==> src/rtl/wb_stage_buffered.sv <==
// Writeback stage: forms the register-file write value from the ALU or memory result,
// queues it in an in-order DEPTH-entry buffer, drains one write per cycle over a
// valid/ack port, and offers a youngest-match lookup of pending writes.
module wb_stage_buffered #(
   parameter int unsigned DATA_W    = 16,
   parameter int unsigned ADDR_W    = 3,
   parameter int unsigned DEPTH     = 2,
   parameter bit          ZERO_DROP = 1'b0
) (
   input  logic                           clk_i,
   input  logic                           reset_ni,
   input  logic                           flush_i,
   input  logic                           in_valid_i,
   output logic                           in_ready_o,
   input  logic                           in_reg_write_i,
   input  logic                           in_sel_mem_i,
   input  logic [1:0]                     in_ld_mode_i,
   input  logic [DATA_W-1:0]              in_alu_i,
   input  logic [DATA_W-1:0]              in_mem_i,
   input  logic [ADDR_W-1:0]              in_rd_i,
   output logic                           wr_en_o,
   output logic [ADDR_W-1:0]              wr_addr_o,
   output logic [DATA_W-1:0]              wr_data_o,
   input  logic                           wr_ack_i,
   input  logic [ADDR_W-1:0]              q_addr_i,
   output logic                           q_hit_o,
   output logic [DATA_W-1:0]              q_data_o,
   output logic [$clog2(DEPTH+1)-1:0]     count_o
);

   localparam int unsigned PtrW = $clog2(DEPTH);
   localparam int unsigned CntW = $clog2(DEPTH+1);

   logic [ADDR_W-1:0] addr_q [DEPTH];
   logic [ADDR_W-1:0] addr_d [DEPTH];
   logic [DATA_W-1:0] data_q [DEPTH];
   logic [DATA_W-1:0] data_d [DEPTH];
   logic [PtrW-1:0]   wptr_q, wptr_d;
   logic [PtrW-1:0]   rptr_q, rptr_d;
   logic [CntW-1:0]   count_q, count_d;

   logic              push;
   logic              pop;
   logic [DATA_W-1:0] src;
   logic [DATA_W+15:0] src_wide;
   logic [7:0]        lo_byte;
   logic [7:0]        hi_byte;
   logic [DATA_W-1:0] wdata;

   // Ready and head outputs come from registered state only.
   assign in_ready_o = (count_q < CntW'(DEPTH));
   assign wr_en_o    = (count_q != '0);
   assign wr_addr_o  = wr_en_o ? addr_q[rptr_q] : '0;
   assign wr_data_o  = wr_en_o ? data_q[rptr_q] : '0;
   assign count_o    = count_q;

   assign push = in_valid_i && in_ready_o && in_reg_write_i &&
                 !(ZERO_DROP && (in_rd_i == '0));
   assign pop  = wr_en_o && wr_ack_i;

   // Zero-padded copy so the high byte is well defined for narrow datapaths.
   assign src      = in_sel_mem_i ? in_mem_i : in_alu_i;
   assign src_wide = {16'h0000, src};
   assign lo_byte  = src[7:0];
   assign hi_byte  = src_wide[15:8];

   // Write-value formation: load extension applies to memory data only.
   always_comb begin
      wdata = src;
      if (in_sel_mem_i) begin
         case (in_ld_mode_i)
            2'b01:   wdata = DATA_W'(lo_byte);
            2'b10:   wdata = DATA_W'($signed(lo_byte));
            2'b11:   wdata = DATA_W'(hi_byte);
            default: wdata = src;
         endcase
      end
   end

   // Next-state for buffer, pointers and count; flush overrides push and pop.
   always_comb begin
      addr_d  = addr_q;
      data_d  = data_q;
      wptr_d  = wptr_q;
      rptr_d  = rptr_q;
      count_d = count_q;
      if (flush_i) begin
         wptr_d  = '0;
         rptr_d  = '0;
         count_d = '0;
      end else begin
         if (push) begin
            addr_d[wptr_q] = in_rd_i;
            data_d[wptr_q] = wdata;
            wptr_d         = wptr_q + PtrW'(1);
         end
         if (pop) begin
            rptr_d = rptr_q + PtrW'(1);
         end
         if (push && !pop) begin
            count_d = count_q + CntW'(1);
         end else if (pop && !push) begin
            count_d = count_q - CntW'(1);
         end
      end
   end

   // State registers with synchronous active-low reset.
   always_ff @(posedge clk_i) begin
      if (!reset_ni) begin
         for (int unsigned i = 0; i < DEPTH; i++) begin
            addr_q[i] <= '0;
            data_q[i] <= '0;
         end
         wptr_q  <= '0;
         rptr_q  <= '0;
         count_q <= '0;
      end else begin
         addr_q  <= addr_d;
         data_q  <= data_d;
         wptr_q  <= wptr_d;
         rptr_q  <= rptr_d;
         count_q <= count_d;
      end
   end

   // Lookup: scan oldest to youngest so the youngest valid match is kept last.
   always_comb begin
      logic [PtrW-1:0] idx;
      idx      = '0;
      q_hit_o  = 1'b0;
      q_data_o = '0;
      for (int unsigned k = 0; k < DEPTH; k++) begin
         idx = rptr_q + PtrW'(k);
         if ((CntW'(k) < count_q) && (addr_q[idx] == q_addr_i)) begin
            q_hit_o  = 1'b1;
            q_data_o = data_q[idx];
         end
      end
   end

endmodule

==> config.mk <==
export PLATFORM = ihp-sg13g2
export DESIGN_NAME = wb_stage_buffered
export DESIGN_NICKNAME = d
export VERILOG_FILES = /design/src/rtl/wb_stage_buffered.sv
export SDC_FILE = /design/constraint.sdc
export NUM_CORES = 1
export LEC_CHECK = 0
export BUFFER_PORTS_ARGS = -buffer_cell sg13g2_buf_4
export CAP_MARGIN = 25
export CORE_MARGIN = 25
export CORE_UTILIZATION = 40
export DETAILED_ROUTE_END_ITERATION = 6
export PLACE_DENSITY = 0.76
export SLEW_MARGIN = 15
export SYNTH_ARGS = -nofsm -noshare
export SYNTH_HDL_FRONTEND = slang
export SYNTH_SLANG_ARGS = --single-unit
==> constraint.sdc <==
create_clock -name clk_i -period 1.3 [get_ports clk_i]
set_clock_uncertainty 0.05 [all_clocks]
set_input_delay 0.26 -clock clk_i [delete_from_list [all_inputs] [get_ports clk_i]]
set_output_delay 0.26 -clock clk_i [all_outputs]
set_load 0.01 [all_outputs]
; ---- Yosys cells after proc, flatten, opt, wreduce, memory -nomap -nowiden
; Cells that the tools add are included.
[totals]
romBits = 0
input_bits = 47
ramBits = 0
out_inout_bits = 40
n_memories = 0
ff_bits = 42
latch_bits = 0
[op_classes]
eq_ne = 5
n_reduce_logical = 14
div_mod_pow = 0
shifts = 0
addsub = 4
bitwise_logic = 5
mux = 29
mul = 0
magnitude_cmp = 7
[ops]
columns = operator, n
row1 = $mux W16, 12
row2 = $pmux W16 S3, 1
row3 = $bwmux W32, 1
row4 = $mux W3, 8
row5 = $demux W16 S1, 1
row6 = $logic_and A1 B1 Y1, 8
row7 = $bwmux W6, 1
row8 = $eq A3 B3 Y1, 2
row9 = $ge A2 B2 Y1 const B, 3
row10 = $not A1 Y2, 3
row11 = $eq A2 B2 Y1 const B, 2
row12 = $lt A1 B2 Y1 const A, 2
row13 = $mux W2, 2
row14 = $reduce_bool A2 Y1, 2
row15 = $demux W3 S1, 1
row16 = $add A1 B1 Y1 const B, 2
row17 = $add A2 B1 Y2 const B, 1
row18 = $eq A2 B1 Y1 const B, 1
row19 = $logic_not A1 Y1, 2
row20 = $lt A2 B1 Y1 const B, 1
row21 = $lt A2 B2 Y1 const B, 1
row22 = $mux W1, 2
row23 = $not A1 Y1, 2
row24 = $reduce_and A2 Y1, 1
row25 = other kinds (2), 2

; ---- Logic depth before layout (Yosys ltp)
; Gate-level depths: netlist of the first run.
[depth]
ltp_word = 8
ltp_mapped = 9

; ---- Worst setup path after synthesis of the first run
; Ideal clock, no wire load.
[synth_path]
kind = flip-flop to output port
from = register rptr_q
to = output port q_data_o[15]
arrival_time_ps = 1069
path_stages_with_launch = 9
path_buffers = 3
setup_slack_ps = -79
t_required_ps = 990
cell_sequence = dfrbpq_1 buf_8 buf_8 mux2_1 xor2_1 nor2_2 buf_8 nand4_1 a22oi_1
[synth_via]
elab_chain_len = 8
elab_cells_between_ends = 21
classes_between = add/sub (1) / eq/ne (2) / mux (14) / bitwise (2) / reduce/logical (2)
[synth_rtl]
columns = item, line
row1 = "start, declared", 39  ; logic [PtrW-1:0] rptr_q, rptr_d;
row2 = "start signal, assigned", 122  ; rptr_q <= rptr_d;
row3 = $add A1 B1 Y1 / $not A1 Y2 (equally long branches), "134, 135, 137"
row4 = $not A1 Y2 (implied by the code) / $mux W3 (equally long branches), "135, 137"
row5 = $mux W3 (implied by the code) (2 in series), 135  ; if ((CntW'(k) < count_q) && (addr_q[idx] == q_addr_i)) begin
row6 = $mux W3 (implied by the code) / $eq A3 B3 Y1 (equally long branches), 135
row7 = $eq A3 B3 Y1 / $logic_and A1 B1 Y1 (equally long branches), 135
row8 = $logic_and A1 B1 Y1 / $mux W16 (equally long branches), 135
row9 = $mux W16 *, 135
row10 = "end, declared", 27  ; output logic [DATA_W-1:0] q_data_o,
; Every way passes the cells marked *; elsewhere a longest branch is shown, timed or not. The select of a mux whose other input is x is not followed.

; ---- Worst setup path in the final report of the first run
[layout_path]
from = register rptr_q
to = output port q_data_o[7]
; The elaborated chain is that of the path after synthesis.

==> out/metrics.yaml, run 1 <==
run_status:
  outcome: "finished, violations left"
  violations: "negative setup slack"
timing:
  slew_headroom_pct: 87.5
  fmax_ghz: 0.552
  min_period_over_period_pct: 139
  finalCriticalPeriod_ps: 1810
  rsz0062_at_grt: "true"
  drv_fanout: 0
  worst_slew_pin_slew_ps: 315
  hold_violations: 0
  fin_ws_ps: -512
  hold_slack_ps: 225
  report.final.slew_viol_count: 0
  setup_viol: 33
clocking:
  clock_latency_ps: 220
  cts_max_level: 3
  clk_pin_slew_ps: 40
  max-clock-path-buffers: 2
  cts_root_buffer: "buf_4"
  cts_num_sinks: 42
  cts_made_buffers: 9
  cts_tree: "built"
finish:
  diodes: 0
  area_growth_pct: 46.0
  drive_above_1_share_pct: 27.3
  nFillCells: 727
  fin_nets: 655
detailed_routing:
  ant_nets: 0
  drc: 0
  drt_wl_total_mm: 15.8
  wl_per_cell_um: 25.7
  first_pass_iters: 4
  vias: 3547
  drt_iter0_drc: 181
  viasPerCell: 5.80
critical_path:
  crit_required_ps: 990
  r2r_start: "count_o[1]"
  r2r_cells: 8
  critPathSlowestCell: "and4_2"
  cp-end-kind: "output pin"
  crit_buf_inv: 3
  timing.rr.end: "addr_q[5]"
  rrSetupSlack_ps: 70
  cp_slowest_stage_delay_ps: 240
  critPathLaunchType: "flip-flop"
  arrival_ps: 1500
  cp_cell_sequence: "mux2_1 -> xnor2_1 -> and4_2 -> buf_8 -> buf_16 -> nand3_1 -> nand4_1 -> buf_4"
  startpoint: "rptr_q"
  path_class: "reg2out"
  cp_top_family: "simple AND/OR/NAND/NOR gates"
  path_max_fanout: 8
yosys:
  synthTopCellsByArea: "dfrbpq_1 35%, mux2_1 14%, nand4_1 8.2%"
  yosysTopAreaCell: "dfrbpq_1"
  syn_area_um2: 5810
  synth_comb_area_leader: "simple AND/OR/NAND/NOR gates"
  synthTopCellsByCount: "49 x and2_1, 45 x mux2_1, 45 x nor2_1, 44 x nand4_1, 42 x dfrbpq_1"
  yosysUniqueCellTypes: 27
  syn_inst: 404
  ys_seq_area_share_pct: 35.4
  ys_warn_count: 1
  post-synth-top-count-cell: "and2_1"
  yosysTopAreaCellShare_pct: 35.4
  synth_seq_cells: 42
  synthMuxAreaShare_pct: 14.1
  synth-xor-area-share_pct: 1.75
  syn_avg_cell_area_um2: 14.4
  synth-compound-area-share_pct: 9.39
  ys.flop_type: "dfrbpq_1"
  synth_simple_gate_area_share_pct: 30.7
grt:
  grt_pass1_vias: 3515
  antenna_found_initial: 0
  grt_pass1_wl_mm: 23.9
  overflow: 0
  grt_max_degree: 9
  grt_usage_pct: 7.32
placement:
  place_congestion: 0.579
  post-dp-hpwl_mm: 12.6
  portBuffers: 86
die:
  num_rows: 31
  dieArea_um2: 29100
  die-width_um: 171
  die_h_um: 171
  start_util_pct: 41.3
  fp.coreArea_um2: 14100
  io_pins: 87
  tap_cells: 0
worst_hold_path:
  min-delay-start: "reset_ni"
  hold_class: "in2reg"
  whs_endpoint: "rptr_q"
  holdPathStages: 3
power:
  vdd_drop_max_mv: 2.98
  p_leak_nw: 420
  fin_total_pwr_mw: 2.77
  power_density_nw_per_um2: 327
job:
  drv_cap: 0
==> cell families (layout without fill, tap and decap cells) <==
group,after synthesis,after routing
simple gates,198,198
xor+xnor,7,7
flops,42,42
compound gates,57,57
mux,45,45
other cells,1,42
buf+inv,54,221
==> what timing repair did <==
item                                    CTS  global route
resized for setup                        40            24
setup buffers                             4             9
hold endpoints to repair                  0             0
hold buffers                              0             0
endpoints found under the setup margin   36            66
pin swaps                                30            14
==> power breakdown <==
| part | switching, mW | internal [mW] |
|---|---|---|
| Combinational | 0.181 | 0.223 |
| Sequential | 0.0200 | 1.78 |
| Clock | 0.297 | 0.268 |
| Total | 0.498 | 2.27 |
==> tightest hold or removal path: stages <==
cell and delay [ps]:
buf_4 80, nand2b_1 80, nor2_1 50
==> area by class of cell <==
cell class,count,area [um2],area share [%]
clock buffer,9,131,1.54
clock inverter,6,32.7,0.385
inverter,14,83.5,0.984
multi-input combinational,307,3320,39.1
sequential,42,2060,24.3
tie,42,305,3.59
timing repair buffer,192,2560,30.1
==> worst max path at each step <==
| stage | to | slack, ps | cells past startpoint |
|---|---|---|---|
| after floorplan | q_data_o[10] | -70 | 8 |
| after global placement | q_data_o[15] | -230 | 7 |
| after detailed placement | q_data_o[8] | -290 | 9 |
| after CTS | q_data_o[7] | -470 | 8 |
| after global routing | q_data_o[7] | -630 | 9 |
| final | q_data_o[7] | -510 | 8 |
==> metrics by stage <==
step | area, um2 | utilization, % | instances | setup WS, ps | setup TNS, ps
after CTS | 8280 | 58.9 | 604 | -471 | -9710
after detailed placement | 7880 | 56.0 | 585 | -291 | -5220
after floorplan | 6120 | - | 445 | -67.1 | -1030
after global routing | 8490 | 60.3 | 612 | -629 | -13330
after global placement | 7880 | 56.0 | 585 | -227 | -4210
final | 8490 | 60.3 | 612 | -512 | -9490
==> per-layer routing <==
| layer | wire, um | vias up | share of wire [%] | track usage (%) |
|---|---|---|---|---|
| Metal5 | 37 | - | 0.23 | 0 |
| Metal4 | 761 | 9 | 4.8 | 0.0779 |
| Metal3 | 7120 | 134 | 45 | 11.9 |
| Metal2 | 7840 | 1591 | 50 | 18.0 |
| Metal1 | - | 1813 | - | - |
==> flip-flops by register name, indices dropped and copies added (netlist names) <==
name / count
wptr_q: 1
count_o: 2
data_q: 32
addr_q: 6
rptr_q: 1
==> placed cells by master (no fill, tap or decap), types with 20 or more instances in the layout <==
cell / Yosys / routed
tiehi: 1 / 42
a21oi_1: 32 / 31
nand3_1: 22 / 22
buf_1: 15 / 56
and2_1: 49 / 49
nor2_1: 45 / 43
dfrbpq_1: 42 / 41
buf_4: 8 / 104
nand4_1: 44 / 44
mux2_1: 45 / 45
buf_8: 3 / 20
Power figures use the tool's default switching activity.
==> inputs of run 2 (changes only) <==
--- a/config.mk
+++ b/config.mk
@@ -10,6 +10,7 @@
 export CORE_MARGIN = 25
 export CORE_UTILIZATION = 40
 export DETAILED_ROUTE_END_ITERATION = 6
+export MAX_ROUTING_LAYER = Metal4
 export PLACE_DENSITY = 0.76
 export SLEW_MARGIN = 15
 export SYNTH_ARGS = -nofsm -noshare
==> constraint.sdc (replaced) <==
create_clock -name clk_i -period 1.3 [get_ports clk_i]
set_clock_uncertainty 0.05 [all_clocks]
set_input_delay 0.26 -clock clk_i [delete_from_list [all_inputs] [get_ports clk_i]]
set_output_delay 0.26 -clock clk_i [all_outputs]
set_load 0.005 [all_outputs]
==> out/metrics.yaml, run 2 (same netlist as run 1, synthesis figures left out) <==
critical_path:
  cp-end-kind: "output pin"
  rrSetupSlack_ps: 80  # about the same
  crit_required_ps: 990  # about the same
  r2r_cells: 8  # unchanged
  path_max_fanout: 8  # unchanged
  r2r_start: "count_o[1]"
  path_class: "reg2out"
  timing.rr.end: "data_q[2]"
  arrival_ps: 1490  # about the same
  critPathLaunchType: "flip-flop"
finish:
  regMostFlops: "data_q"
  largest_reg_flops: 32  # unchanged
  fin_cells: 608  # -0.65%
  nFillCells: 735  # +1.1%
  drive_above_1_share_pct: 29.8  # +2.5 points
  mostFrequentLayoutCell: "buf_4"
  fin_nets: 651  # -0.61%
  mostFrequentLayoutCells: "101 x buf_4, 49 x and2_1, 45 x mux2_1, 45 x buf_1"
  diodes: 0  # unchanged
  fin_util_pct: 60.8  # +0.49 points
  area_growth_pct: 47.2
power:
  vdd_drop_max_mv: 2.66  # -11%
  power_density_nw_per_um2: 324  # -0.87%
  p_leak_nw: 415  # -1.2%
  fin_total_pwr_mw: 2.77  # about the same
die:
  start_util_pct: 41.3  # unchanged
  io_pins: 87  # unchanged
  num_rows: 31  # unchanged
  fp.coreArea_um2: 14100  # unchanged
  dieArea_um2: 29100  # unchanged
  die_h_um: 171  # unchanged
  die-width_um: 171  # unchanged
  tap_cells: 0  # unchanged
timing:
  min_period_over_period_pct: 139  # -0.69 points
  fin_ws_ps: -503  # +8.92 ps
  setup_viol: 33  # unchanged
  hold_violations: 0  # unchanged
  finalCriticalPeriod_ps: 1800  # -8.93 ps
  worst_slew_pin_slew_ps: 320  # +5.11 ps
  hold_slack_ps: 148  # -77.1 ps
  slew_headroom_pct: 87.2  # -0.20 points
  drv_fanout: 0  # unchanged
  fmax_ghz: 0.555  # +0.49%
  rsz0062_at_grt: "true"
  report.final.slew_viol_count: 0  # unchanged
placement:
  portBuffers: 86  # unchanged
  place_congestion: 0.724  # +25%
  post-dp-hpwl_mm: 12.4  # -1.9%
  dp_slack_ps: -285  # +6.25 ps
  place_inst: 582  # -0.51%
grt:
  antenna_found_initial: 0  # unchanged
  grt_max_degree: 9  # unchanged
  use_metal4_pct: 0.0312  # -0.047 points
  gr-max-usage-layer: "Metal2"
  grt_util_metal3_pct: 11.7  # -0.19 points
  grt_usage_pct: 9.95  # +2.6 points
  grt_pass1_wl_mm: 23.6  # -1.2%
  grt_pass1_vias: 3558  # +1.2%
  grt_use_metal2_pct: 17.6  # -0.36 points
  overflow: 0  # unchanged
detailed_routing:
  drt_iter0_drc: 223  # +23%
  ant_nets: 0  # unchanged
  vias: 3506  # -1.2%
  viasPerCell: 5.77  # -0.51%
  drc: 0  # unchanged
  drt_wl_total_mm: 15.6  # -1.1%
  first_pass_iters: 4  # unchanged
  wl_per_cell_um: 25.6  # -0.49%
worst_hold_path:
  min-delay-start: "reset_ni"
  whs_endpoint: "addr_q[3]"
  holdPathStages: 2  # -1
  hold_class: "in2reg"
job:
  drv_cap: 0  # unchanged
clocking:
  max-clock-path-buffers: 2  # unchanged
  clock_latency_ps: 230  # about the same
  cts_root_buffer: "buf_4"
  clk_pin_slew_ps: 40  # about the same
  cts_made_buffers: 9  # unchanged
  cts_num_sinks: 42  # unchanged
  cts_tree: "built"
  cts_max_level: 3  # unchanged
run_status:
  outcome: "finished, violations left"
  violations: "negative setup slack"
-- run 2: worst max-delay path, stage by stage (launching register included) --
cell      delay, ps
dfrbpq_2        230
mux2_1          190
xnor2_1         130
nand4_1         190
buf_8           140
buf_8            80
nand4_1          40
nand4_1         150
buf_4           120
-- run 2: repair_timing --
action | CTS | global route
setup buffers | 7 | 7
pin swaps | 27 | 16
setup endpoints to repair | 35 | 74
hold buffers | 0 | 0
resized for setup | 52 | 30
-- run 2: where the power goes --
group          internal [mW]  switching (mW)
Clock                  0.268           0.293
Sequential              1.78          0.0198
Combinational          0.227           0.179
-- run 2: worst max-delay path by stage --
| stage | endpoint | slack (ps) | start |
|---|---|---|---|
| floorplan | q_data_o[10] | -40 | rptr_q |
| global placement | q_data_o[14] | -230 | rptr_q |
| detailed placement | q_data_o[14] | -280 | rptr_q |
| CTS | q_data_o[14] | -460 | rptr_q |
| global route | q_data_o[7] | -630 | rptr_q |
| finish | q_data_o[14] | -500 | rptr_q |
-- run 2: metal layers --
layer | share of wire, % | wire length, um
Metal2 | 51 | 7910
Metal3 | 46 | 7160
Metal4 | 3.2 | 504
Metal5 | 0 | 0
-- run 2: final cells by class --
| class | count | area (um2) | share of cell area, % |
|---|---|---|---|
| tie cells | 42 | 305 | 3.56 |
| clock buffers | 9 | 131 | 1.53 |
| repair buffers | 188 | 2580 | 30.2 |
| flip-flops and latches | 42 | 2060 | 24.1 |
| inverters | 14 | 83.5 | 0.976 |
| multi-input cells | 307 | 3360 | 39.3 |
| clock inverters | 6 | 32.7 | 0.382 |
-- run 2: per-stage QoR --
step	area [um2]	TNS (ps)
6_report	8550	-9340
3_3_place_gp	7850	-3660
5_1_grt	8550	-13000
4_1_cts	8330	-8520
3_5_place_dp	7850	-4860
2_1_floorplan	6140	-611
==> inputs of run 3 (changes only) <==
--- a/config.mk
+++ b/config.mk
@@ -11,7 +11,7 @@
 export CORE_UTILIZATION = 40
 export DETAILED_ROUTE_END_ITERATION = 6
 export MAX_ROUTING_LAYER = Metal4
-export PLACE_DENSITY = 0.76
+export PLACE_DENSITY = 0.73
 export SLEW_MARGIN = 15
 export SYNTH_ARGS = -nofsm -noshare
 export SYNTH_HDL_FRONTEND = slang
==> constraint.sdc (replaced) <==
create_clock -name clk_i -period 1.67 [get_ports clk_i]
set_clock_uncertainty 0.05 [all_clocks]
set_input_delay 0.334 -clock clk_i [delete_from_list [all_inputs] [get_ports clk_i]]
set_output_delay 0.334 -clock clk_i [all_outputs]
set_load 0.005 [all_outputs]
==> out/metrics.yaml, run 3 (same netlist as run 1, synthesis figures left out) <==
run_status:
  outcome: "finished, violations left"
  violations: "negative setup slack"
die:
  tap_cells: 0  # unchanged
  num_rows: 31  # unchanged
  die-width_um: 171  # unchanged
  fp.coreArea_um2: 14100  # unchanged
  io_pins: 87  # unchanged
  die_h_um: 171  # unchanged
  dieArea_um2: 29100  # unchanged
  start_util_pct: 41.3  # unchanged
finish:
  largest_reg_flops: 32  # unchanged
  mostFrequentLayoutCells: "100 x buf_4, 49 x and2_1, 45 x nor2_1, 45 x mux2_1, 44 x nand4_1"
  regMostFlops: "data_q"
  fin_util_pct: 56.2  # -4.7 points
  nFillCells: 774  # +5.3%
  mostFrequentLayoutCell: "buf_4"
  fin_nets: 621  # -4.6%
  drive_above_1_share_pct: 23.4  # -6.4 points
  final_area_um2: 7900  # -7.7%
  area_growth_pct: 35.9
  fin_cells: 578  # -4.9%
  diodes: 0  # unchanged
placement:
  post-dp-hpwl_mm: 12.1  # -2.2%
  place_inst: 553  # -5.0%
  post_dp_cell_area_um2: 7530  # -4.1%
  dp_slack_ps: -76.8  # +208 ps
  portBuffers: 86  # unchanged
  place_congestion: 0.715  # -1.3%
clocking:
  holdBufCountCts: 0  # unchanged
  clk_pin_slew_ps: 40  # about the same
  cts_num_sinks: 42  # unchanged
  max-clock-path-buffers: 2  # unchanged
  cts_root_buffer: "buf_4"
  cts_tree: "built"
  clock_latency_ps: 220  # about the same
  cts_max_level: 3  # unchanged
  cts_made_buffers: 9  # unchanged
power:
  p_leak_nw: 441  # +6.3%
  pwr-share-clk_pct: 20.7  # +0.4 points
  fin_total_pwr_mw: 2.12  # -23%
  p_switching_uw: 374  # -24%
  p_sw_share_pct: 17.6  # -0.16 points
  vdd_drop_max_mv: 1.81  # -32%
  combPwrFrac_pct: 13.2  # -1.4 points
  power_density_nw_per_um2: 269  # -17%
  internal_power_mw: 1.75  # -23%
  seqPwrFrac_pct: 66.1  # +1.0 points
grt:
  antenna_found_initial: 0  # unchanged
  grt_pass1_wl_mm: 22.4  # -5.1%
  grt_max_degree: 9  # unchanged
  overflow: 0  # unchanged
  grt_pass1_vias: 3369  # -5.3%
  grt_usage_pct: 9.42  # -0.54 points
timing:
  slew_headroom_pct: 87.6  # +0.30 points
  report.final.slew_viol_count: 0  # unchanged
  fin_setup_tns_ps: -2500  # +6840 ps
  setup_viol: 17  # -48%
  fmax_ghz: 0.537
  hold_violations: 0  # unchanged
  finalCriticalPeriod_ps: 1860
  worst_slew_pin_slew_ps: 312  # -7.58 ps
  rsz0062_at_grt: "true"
  fin_ws_ps: -193  # +310 ps
  min_period_over_period_pct: 112
  drv_fanout: 0  # unchanged
  hold_slack_ps: 233  # +84.8 ps
critical_path:
  crit_path_frequent_cell: "nand4_1"
  path_max_fanout: 8  # unchanged
  cp_top_family: "simple AND/OR/NAND/NOR gates"
  cp_cell_sequence: "mux2_1 -> xnor2_1 -> nand4_1 -> buf_8 -> buf_16 -> nand4_1 -> nand4_1 -> buf_4"
  crit_required_ps: 1290  # +300 ps
  critPathLaunchType: "flip-flop"
  critPathSlowestCell: "dfrbpq_2"
  arrival_ps: 1480  # about the same
  cp-end-kind: "output pin"
  r2r_cells: 8  # unchanged
  rrSetupSlack_ps: 270  # +190 ps
  crit_cells: 8  # unchanged
  cp_slowest_stage_delay_ps: 230  # about the same
  crit_buf_inv: 3  # unchanged
  path_class: "reg2out"
detailed_routing:
  wl_metal2_mm: 7.16  # -9.6%
  ant_nets: 0  # unchanged
  wl_metal4_um: 451  # -11%
  drt_wl_total_mm: 14.4  # -7.8%
  drc: 0  # unchanged
  first_pass_iters: 4  # unchanged
  viasPerCell: 5.69  # -1.4%
  route.metal3.wl_mm: 6.75  # -5.7%
  top_layer_used: "Metal4"
  wl_per_cell_um: 24.8  # -3.0%
  drt_iter0_drc: 164  # -26%
  vias: 3287  # -6.2%
worst_hold_path:
  hold_class: "in2reg"
  holdPathStages: 2  # unchanged
job:
  drv_cap: 0  # unchanged
## run 3: cell count changes in the layout (fill, tap and decap cells not counted), moves of 2 or more
cell and change:
a21oi_2 -11, buf_2 -2, nor3_2 -2, buf_8 -19, nor2b_2 -10, buf_1 -8
nor2b_1 +10, nor3_1 +2, a21oi_1 +11
## run 3: worst paths after layout
check / from / endpoint
worst min register to register: count_o[0] / count_o[1]
worst min-delay path: reset_ni / addr_q[5]
worst max-delay path: rptr_q / q_data_o[11]
worst max register to register: count_o[1] / data_q[19]
## run 3: power groups by stage
stage	registers, mW	logic (mW)	clock network [mW]
final	1.40	0.279	0.439
after global routing	1.40	0.307	0.490
after CTS	1.40	0.273	0.447
after detailed placement	1.42	0.269	0
after global placement	1.42	0.261	0
after floorplan	1.41	0.158	0
## run 3: worst register-to-register path, delay by kind of cell (launching register included)
| kind | cells | stage delay [ps] |
|---|---|---|
| buffers and inverters | 4 | 550 |
| flip-flops | 1 | 210 |
| AND/OR/NAND/NOR | 3 | 300 |
| multiplexers | 1 | 190 |
## run 3: repair_timing
action / in CTS / in global routing
setup endpoints to repair: 24 / 34
setup buffers: 5 / 5
pin swaps: 13 / 9
resized for setup: 11 / 17
## run 3: cell type report
| type | instances | area [um2] | area share [%] |
|---|---|---|---|
| Clock inverter | 6 | 32.7 | 0.414 |
| Sequential cell | 42 | 2060 | 26.1 |
| Inverter | 14 | 79.8 | 1.01 |
| Tie cell | 42 | 305 | 3.86 |
| Timing Repair Buffer | 158 | 2040 | 25.9 |
| Clock buffer | 9 | 131 | 1.65 |
| Multi-Input combinational cell | 307 | 3250 | 41.1 |
## run 3: routing by layer
layer,track usage (%),vias to the layer above
Metal1,-,1746
Metal2,16.3,1432
Metal3,11.2,109
Metal4,0.171,0
Metal5,-,-
